<file path="config.mk">
export PLATFORM = ihp-sg13g2
export DESIGN_NAME = gray_to_binary_serial
export DESIGN_NICKNAME = d
export VERILOG_FILES = /design/src/rtl/gray_to_binary_serial.sv
export SDC_FILE = /design/constraint.sdc
export NUM_CORES = 1
export LEC_CHECK = 0
export BUFFER_PORTS_ARGS = -buffer_cell sg13g2_buf_4
export CORE_AREA = 18 18 81 84
export CTS_BUF_LIST = sg13g2_buf_2 sg13g2_buf_4 sg13g2_buf_8
export CTS_CLUSTER_SIZE = 6
export DETAILED_ROUTE_END_ITERATION = 6
export DIE_AREA = 0 0 99 102
export PLACE_DENSITY = 0.63
export SETUP_SLACK_MARGIN = 0.15
export SLEW_MARGIN = 0
export SYNTH_ARGS = -nofsm -noshare
export SYNTH_HDL_FRONTEND = slang
export SYNTH_SLANG_ARGS = --single-unit
</file>
<file path="constraint.sdc">
create_clock -name clk -period 2.05 [get_ports clk]
set_input_delay 0.3075 -clock clk [delete_from_list [all_inputs] [get_ports clk]]
set_output_delay 0.3075 -clock clk [all_outputs]
set_load 0.05 [all_outputs]
</file>
<file path="src/rtl/gray_to_binary_serial.sv">
// Serial-in Gray-code decoder: one Gray bit per handshake (MSB first), binary word out on
// a valid/ready port, with a +/-1 step check against the previously decoded word.
module gray_to_binary_serial #(
    parameter int W = 4
) (
    input  logic         clk,
    input  logic         rst_n,
    input  logic         sync_clr,
    input  logic         sin_bit,
    input  logic         sin_valid,
    output logic         sin_ready,
    output logic [W-1:0] bin_out,
    output logic         out_valid,
    input  logic         out_ready,
    output logic         dir_up,
    output logic         step_err
);

    localparam int CW = (W > 2) ? $clog2(W) : 1;

    typedef enum logic {
        ST_COLLECT = 1'b0,
        ST_PRESENT = 1'b1
    } state_t;

    // Step classification of a new word against the previous one: {dir_up, step_err}.
    function automatic logic [1:0] classify_step(input logic [W-1:0] cur,
                                                 input logic [W-1:0] prev,
                                                 input logic         prev_ok);
        logic [W-1:0] inc;
        logic [W-1:0] dec;
        logic [1:0]   res;
        inc = prev + W'(1);
        dec = prev - W'(1);
        if (!prev_ok) begin
            res = 2'b00;
        end else if (cur == inc) begin
            res = 2'b10;
        end else if (cur == dec) begin
            res = 2'b00;
        end else begin
            res = 2'b01;
        end
        return res;
    endfunction

    state_t        state_r, state_s;
    logic [CW-1:0] cnt_r, cnt_s;
    logic [W-1:0]  acc_r, acc_s;
    logic [W-1:0]  acc_upd_s;
    logic [W:0]    ext_s;
    logic [W-1:0]  bin_r, bin_s;
    logic          out_valid_r, out_valid_s;
    logic          dir_up_r, dir_up_s;
    logic          step_err_r, step_err_s;
    logic [W-1:0]  prev_word_r, prev_word_s;
    logic          prev_valid_r, prev_valid_s;
    logic          sin_ready_r;
    logic          last_bit_s;
    logic [1:0]    step_s;

    // Accumulator with the current bit folded in; the zero above the MSB makes bit W-1 plain.
    always_comb begin
        ext_s     = {1'b0, acc_r};
        acc_upd_s = acc_r;
        for (int i = 0; i < W; i++) begin
            if (int'(cnt_r) == (W - 1 - i)) begin
                acc_upd_s[i] = ext_s[i+1] ^ sin_bit;
            end else begin
                acc_upd_s[i] = acc_r[i];
            end
        end
        last_bit_s = (cnt_r == CW'(W - 1));
        step_s     = classify_step(acc_upd_s, prev_word_r, prev_valid_r);
    end

    // Next-state and datapath update; sync_clr overrides everything.
    always_comb begin
        state_s      = state_r;
        cnt_s        = cnt_r;
        acc_s        = acc_r;
        bin_s        = bin_r;
        out_valid_s  = out_valid_r;
        dir_up_s     = dir_up_r;
        step_err_s   = step_err_r;
        prev_word_s  = prev_word_r;
        prev_valid_s = prev_valid_r;
        if (sync_clr) begin
            state_s      = ST_COLLECT;
            cnt_s        = {CW{1'b0}};
            acc_s        = {W{1'b0}};
            out_valid_s  = 1'b0;
            prev_valid_s = 1'b0;
        end else begin
            case (state_r)
                ST_COLLECT: begin
                    if (sin_valid) begin
                        acc_s = acc_upd_s;
                        if (last_bit_s) begin
                            cnt_s        = {CW{1'b0}};
                            bin_s        = acc_upd_s;
                            out_valid_s  = 1'b1;
                            dir_up_s     = step_s[1];
                            step_err_s   = step_s[0];
                            prev_word_s  = acc_upd_s;
                            prev_valid_s = 1'b1;
                            state_s      = ST_PRESENT;
                        end else begin
                            cnt_s = cnt_r + CW'(1);
                        end
                    end else begin
                        acc_s = acc_r;
                    end
                end
                ST_PRESENT: begin
                    if (out_ready) begin
                        out_valid_s = 1'b0;
                        state_s     = ST_COLLECT;
                    end else begin
                        out_valid_s = 1'b1;
                    end
                end
                default: begin
                    state_s     = ST_COLLECT;
                    cnt_s       = {CW{1'b0}};
                    out_valid_s = 1'b0;
                end
            endcase
        end
    end

    // State and output registers.
    always_ff @(posedge clk or negedge rst_n) begin
        if (!rst_n) begin
            state_r      <= ST_COLLECT;
            cnt_r        <= {CW{1'b0}};
            acc_r        <= {W{1'b0}};
            bin_r        <= {W{1'b0}};
            out_valid_r  <= 1'b0;
            dir_up_r     <= 1'b0;
            step_err_r   <= 1'b0;
            prev_word_r  <= {W{1'b0}};
            prev_valid_r <= 1'b0;
            sin_ready_r  <= 1'b1;
        end else begin
            state_r      <= state_s;
            cnt_r        <= cnt_s;
            acc_r        <= acc_s;
            bin_r        <= bin_s;
            out_valid_r  <= out_valid_s;
            dir_up_r     <= dir_up_s;
            step_err_r   <= step_err_s;
            prev_word_r  <= prev_word_s;
            prev_valid_r <= prev_valid_s;
            sin_ready_r  <= (state_s == ST_COLLECT);
        end
    end

    assign sin_ready = sin_ready_r;
    assign bin_out   = bin_r;
    assign out_valid = out_valid_r;
    assign dir_up    = dir_up_r;
    assign step_err  = step_err_r;

endmodule

</file>
==> flow_summary.json, run 1 <==
{
  "syn_to_final_growth_pct": 10.2,
  "synth_cell_type_count": 26,
  "finalInstanceArea_um2": 1940,
  "setup_viol": 0,
  "synth_top_area_frac": 0.445,
  "die_area_um2": 10100,
  "fin_tns_setup_ps": 0,
  "p_seq_frac": 0.648,
  "drt-wirelength-per-cell_um": 22.1,
  "die_height_um": 102,
  "path_buf_inv": 1,
  "p_comb_frac": 0.191,
  "postRouteAntennaNets": 0,
  "hold-path-cell-count": 2,
  "htree_levels": 2,
  "ys_seq_elements": 16,
  "r2r.worst_path.cells": 7,
  "wl_metal4_um": 35,
  "wl_metal2_um": 1620,
  "status": "finished, final reports clean",
  "required_ps": 2120,
  "switchingPower_uw": 159,
  "hold_violations": 0,
  "p_leak_uw": 0.138,
  "crit_type": "reg2reg",
  "ys_top_cells_by_area": "dfrbpq_1 (45%), buf_16 (5.2%), mux2_1 (5.2%)",
  "tap_cells": 0,
  "synth_common_cells": "dfrbpq_1 (16), nor2_1 (11), nor2b_1 (10), o21ai_1 (10), nand2_1 (9)",
  "peakVddDrop_mv": 2.90,
  "cts_tree": "built",
  "seqCellArea_um2": 784,
  "clk_latency_ps": 190,
  "holdBufCountCts": 0,
  "maxSlewViolCount": 0,
  "port_buffers": 13,
  "min_period_over_period": 0.690,
  "grt_pass1_vias": 807,
  "crit_family": "compound AO/OA/AOI/OAI gates",
  "maxSlewHeadroom": 0.899,
  "routed_wl_um": 2800,
  "place.gp.congestion": 0.455,
  "p_int_uw": 556,
  "reg2reg_from": "cnt_r[1]",
  "cp_slowest_cell": "dfrbpq_1",
  "start_kind": "flop",
  "cts_resized": 0,
  "synth_nets": 112,
  "start_util": 0.439,
  "r2r_end": "dir_up",
  "syn_inst": 106,
  "grt_pass1_wl_um": 4800,
  "hold_path.startpoint": "step_err",
  "multiInputGateArea_um2": 856,
  "grt_max_degree": 9,
  "clockBufferDepth": 2,
  "maxCapViolCount": 0,
  "die_width_um": 99,
  "root_buffer": "buf_2",
  "grt-ovfl-total": 0,
  "cts_setup_buffers": 0,
  "grt_antenna_before_repair": 0,
  "vias": 758,
  "layout.nets": 135,
  "placed_cell_area_um2": 1890,
  "yosys_warnings": 1,
  "first_iter_violations": 81,
  "crit_path_cell_trace": "buf_1 > nor2b_1 > mux2_2 > xnor2_1 > a21oi_1 > a221oi_1 > a21o_1",
  "cp.arrival_ps": 1480,
  "rsz0062_at_grt": "no",
  "hold_end": "step_err",
  "finClkSkew_ps": 3.77,
  "clk_pin_slew_ps": 50,
  "synthFlopType": "dfrbpq_1",
  "dr.max_layer_used": "Metal4",
  "power_frac_clock": 0.161,
  "viasPerCell": 5.97,
  "slowest_delay_ps": 240,
  "p_total_uw": 715,
  "fillCellCount": 238,
  "drive_gt1_frac": 0.165,
  "syn_area_um2": 1760,
  "seq_area_frac_synth": 0.445,
  "p_per_area_nw_per_um2": 369,
  "swShare": 0.222,
  "drc_errors": 0,
  "synth_most_common_cell": "dfrbpq_1",
  "synth_top_area_cell": "dfrbpq_1",
  "hold_ws_ps": 293,
  "drv_fanout": 0,
  "dpl.hpwl_um": 2260,
  "metal3WireLength_um": 1150,
  "cp_max_fo": 7,
  "core_area_um2": 4010,
  "clock_sinks": 16,
  "cp-end-kind": "flop",
  "period_minus_slack_ps": 1410,
  "track_usage": 0.0447,
  "final_util": 0.484,
  "num_rows": 17,
  "numCtsBuffers": 5,
  "avgSynthCellArea_um2": 16.6,
  "hp-class": "reg2reg",
  "fmax_mhz": 707,
  "ioPinCount": 14,
  "antenna_cells": 0,
  "r2r_slack_ps": 640,
  "firstDrtPassIters": 4,
  "worst-slew-pin-transition_ps": 253
}
-- per-layer routing --
| metal | track usage | up-vias |
|---|---|---|
| Metal3 | 0.0676 | 8 |
| Metal5 | 0 | - |
| Metal1 | - | 418 |
| Metal4 | 0.00141 | 0 |
| Metal2 | 0.115 | 332 |
-- cells in the final DEF, fill, tap and decap left out, types with 2 or more instances in the layout --
master     n
inv_1      4
nand2b_1   2
mux2_1     5
buf_1      6
nor2_1    11
nor3_1     2
and2_1     2
buf_2      5
nor2b_1   10
xnor2_1    5
a21oi_1    6
buf_4     13
a221oi_1   3
a21o_1     2
nand2_1    9
nand3_1    5
o21ai_1   10
xor2_1     3
dfrbpq_1  16
-- logic make-up after synthesis --
logic type | synth area share
xor+xnor | 0.0660
buf+inv | 0.0680
compound gates | 0.122
simple gates | 0.236
mux | 0.0629
flops | 0.445
-- tightest hold or removal path, stage by stage (launching register included) --
cell and delay (ps):
dfrbpq_1 190, nand2_1 40, o21ai_1 40
-- power by group through the flow --
stage	combinational (µW)	clock, µW	sequential, µW
2_1_floorplan	92.3	0	485
3_3_place_gp	136	0	469
3_5_place_dp	137	0	469
4_1_cts	138	118	463
5_1_grt	151	131	466
6_report	137	115	463
-- stage by stage --
stage / setup slack [ps] / std cells
after floorplan: 831 / 106
after global placement: 611 / 122
after detailed placement: 597 / 122
after CTS: 646 / 127
after global routing: 500 / 127
final: 637 / 127
-- worst max path at each step --
stage	startpoint	slack, ps	cells past startpoint	endpoint
floorplan	sin_bit	830	6	dir_up
global placement	sin_bit	610	7	dir_up
detailed placement	sin_bit	600	7	dir_up
CTS	cnt_r[1]	650	7	dir_up
global route	cnt_r[1]	500	7	dir_up
finish	cnt_r[1]	640	7	dir_up
-- final cells by class --
class / instances / area share
repair buffers: 19 / 0.120
flip-flops and latches: 16 / 0.404
clock buffers: 5 / 0.0234
multi-input cells: 83 / 0.442
inverters: 4 / 0.0112
-- registers in the layout (all words and copies together) (netlist names) --
signal,cells
state_r,1
prev_word_r,4
out_valid,1
sin_ready,1
cnt_r,2
step_err,1
acc_r,4
dir_up,1
prev_valid_r,1
No activity file was read; power rests on OpenSTA's default activity.
==> inputs of run 2 (changes only) <==
- clock period: 2.05 -> 1.47 ns (I/O delays scaled with it)
==> run 2 against run 1 <==
Combinational power increased by 47%. Setup slack worse by 410 ps. Largest cell class unchanged. Worst hold slack worse by 130 ps. Critical path depth is 1 lower. Via count is 10% higher. Wire length is 11% higher. Sequential cell count is the same. Global-route usage rose by 0.40 points. Non-clock buffer count rose by 7. Die area stayed put. Sequential power rose by 41%. Critical endpoint unchanged. Clock skew is 4.1 ps higher.
==> flow_summary.json, run 2 (same netlist as run 1, synthesis figures left out) <==
{
  "status": "finished, final reports clean",
  "cts_tree": "built",
  "grt_pass1_vias": 859,
  "dpl.hpwl_um": 2380,
  "cp_slowest_cell": "dfrbpq_2",
  "routed_wl_um": 3110,
  "r2r.worst_path.cells": 6,
  "peakVddDrop_mv": 3.22,
  "p_comb_frac": 0.197,
  "switchingPower_uw": 234,
  "start_util": 0.439,
  "grt_pass1_wl_um": 5310,
  "layout_common_cells": "dfrbpq_1 (14), buf_4 (13), buf_1 (12), nor2_1 (11), o21ai_1 (10)",
  "reg.largest.list": "acc_r: 4 flops, prev_word_r: 4 flops, cnt_r: 2 flops",
  "grt-ovfl-total": 0,
  "grt_antenna_before_repair": 0,
  "ioPinCount": 14,
  "period_minus_slack_ps": 1240,
  "core_area_um2": 4010,
  "p_total_uw": 1020,
  "crit_type": "reg2reg",
  "clk_latency_ps": 190,
  "cp-end-kind": "flop",
  "layout.nets": 142,
  "maxSlewViolCount": 0,
  "start_kind": "flop",
  "finClkSkew_ps": 7.88,
  "setup_viol": 0,
  "root_buffer": "buf_2",
  "drc_errors": 0,
  "drv_fanout": 0,
  "maxCapViolCount": 0,
  "firstDrtPassIters": 4,
  "first_iter_violations": 55,
  "viasPerCell": 6.24,
  "min_period_over_period": 0.844,
  "port_buffers": 13,
  "htree_levels": 2,
  "die_height_um": 102,
  "hold_violations": 0,
  "syn_to_final_growth_pct": 14.0,
  "clk_pin_slew_ps": 50,
  "drive_gt1_frac": 0.209,
  "maxSlewHeadroom": 0.907,
  "hold-path-cell-count": 2,
  "fin_tns_setup_ps": 0,
  "cp_max_fo": 7,
  "swShare": 0.229,
  "num_rows": 17,
  "clock_sinks": 16,
  "drt-wirelength-per-cell_um": 23.2,
  "antenna_cells": 0,
  "metal3WireLength_um": 1290,
  "postRouteAntennaNets": 0,
  "required_ps": 1540,
  "power_frac_clock": 0.164,
  "p_int_uw": 785,
  "wl_metal4_um": 79,
  "p_per_area_nw_per_um2": 508,
  "track_usage": 0.0487,
  "slowest_delay_ps": 220,
  "worst-slew-pin-transition_ps": 234,
  "grt_max_degree": 9,
  "hp-class": "in2reg",
  "die_area_um2": 10100,
  "holdBufCountCts": 0,
  "die_width_um": 99,
  "fmax_mhz": 806,
  "numCtsBuffers": 5,
  "dr.max_layer_used": "Metal4",
  "cp.arrival_ps": 1310,
  "clockBufferDepth": 2,
  "crit_path_cell_trace": "nor2b_2 > mux2_2 > xnor2_1 > a21oi_1 > a221oi_1 > a21o_1",
  "p_seq_frac": 0.639,
  "layout_commonest_cell": "dfrbpq_1",
  "p_leak_uw": 0.135,
  "vias": 836,
  "wl_metal2_um": 1740,
  "rsz0062_at_grt": "no",
  "tap_cells": 0,
  "place.gp.congestion": 0.456
}
run 2: what timing repair did:
action                     4_1_cts  5_1_grt
setup endpoints to repair        0        2
setup buffers                    0        5
gates resized for setup          0        7
run 2: final cells by class:
class                      instances  area [µm²]
timing repair buffer              26         285
fill                             234        2000
clock buffer                       5        45.4
multi-input combinational         83         867
inverter                           4        21.8
sequential                        16         787
run 2: per-layer routing:
metal / GRT usage / up-vias
Metal5: 0 / -
Metal4: 0 / 0
Metal3: 0.0680 / 21
Metal2: 0.134 / 381
Metal1: - / 434
run 2: worst paths after layout:
check	to	slack (ps)	startpoint
worst max-delay path	dir_up	230	cnt_r[1]
worst min-delay path	acc_r[1]	160	sync_clr
worst max register to register	dir_up	230	cnt_r[1]
worst min register to register	step_err	290	step_err
max in group asynchronous	prev_word_r[2]	970	rst_n
min in group asynchronous	acc_r[0]	200	rst_n
run 2: stage by stage:
stage | area, µm² | cells | setup WS (ps) | util | hold WS [ps]
final | 2010 | 134 | 229 | 0.500 | 163
after global routing | 2010 | 134 | 151 | 0.500 | 154
after CTS | 1950 | 129 | 156 | 0.487 | 159
after detailed placement | 1910 | 124 | 182 | 0.476 | 279
after global placement | 1910 | 124 | 235 | 0.476 | 283
after floorplan | 1760 | 106 | 298 | - | 283
run 2: power groups by stage:
stage	logic [µW]	registers [µW]	clock network, µW
2_1_floorplan	129	677	0
3_3_place_gp	188	656	0
3_5_place_dp	190	658	0
4_1_cts	191	649	173
5_1_grt	220	653	188
6_report	201	651	167
run 2: critical path, delay by kind of cell, from the launching register on:
kind             cells  cell delay, ps
multiplexers         1             220
AO/OA/AOI/OAI        3             450
AND/OR/NAND/NOR      1             120
XOR/XNOR             1             110
flip-flops           1             220
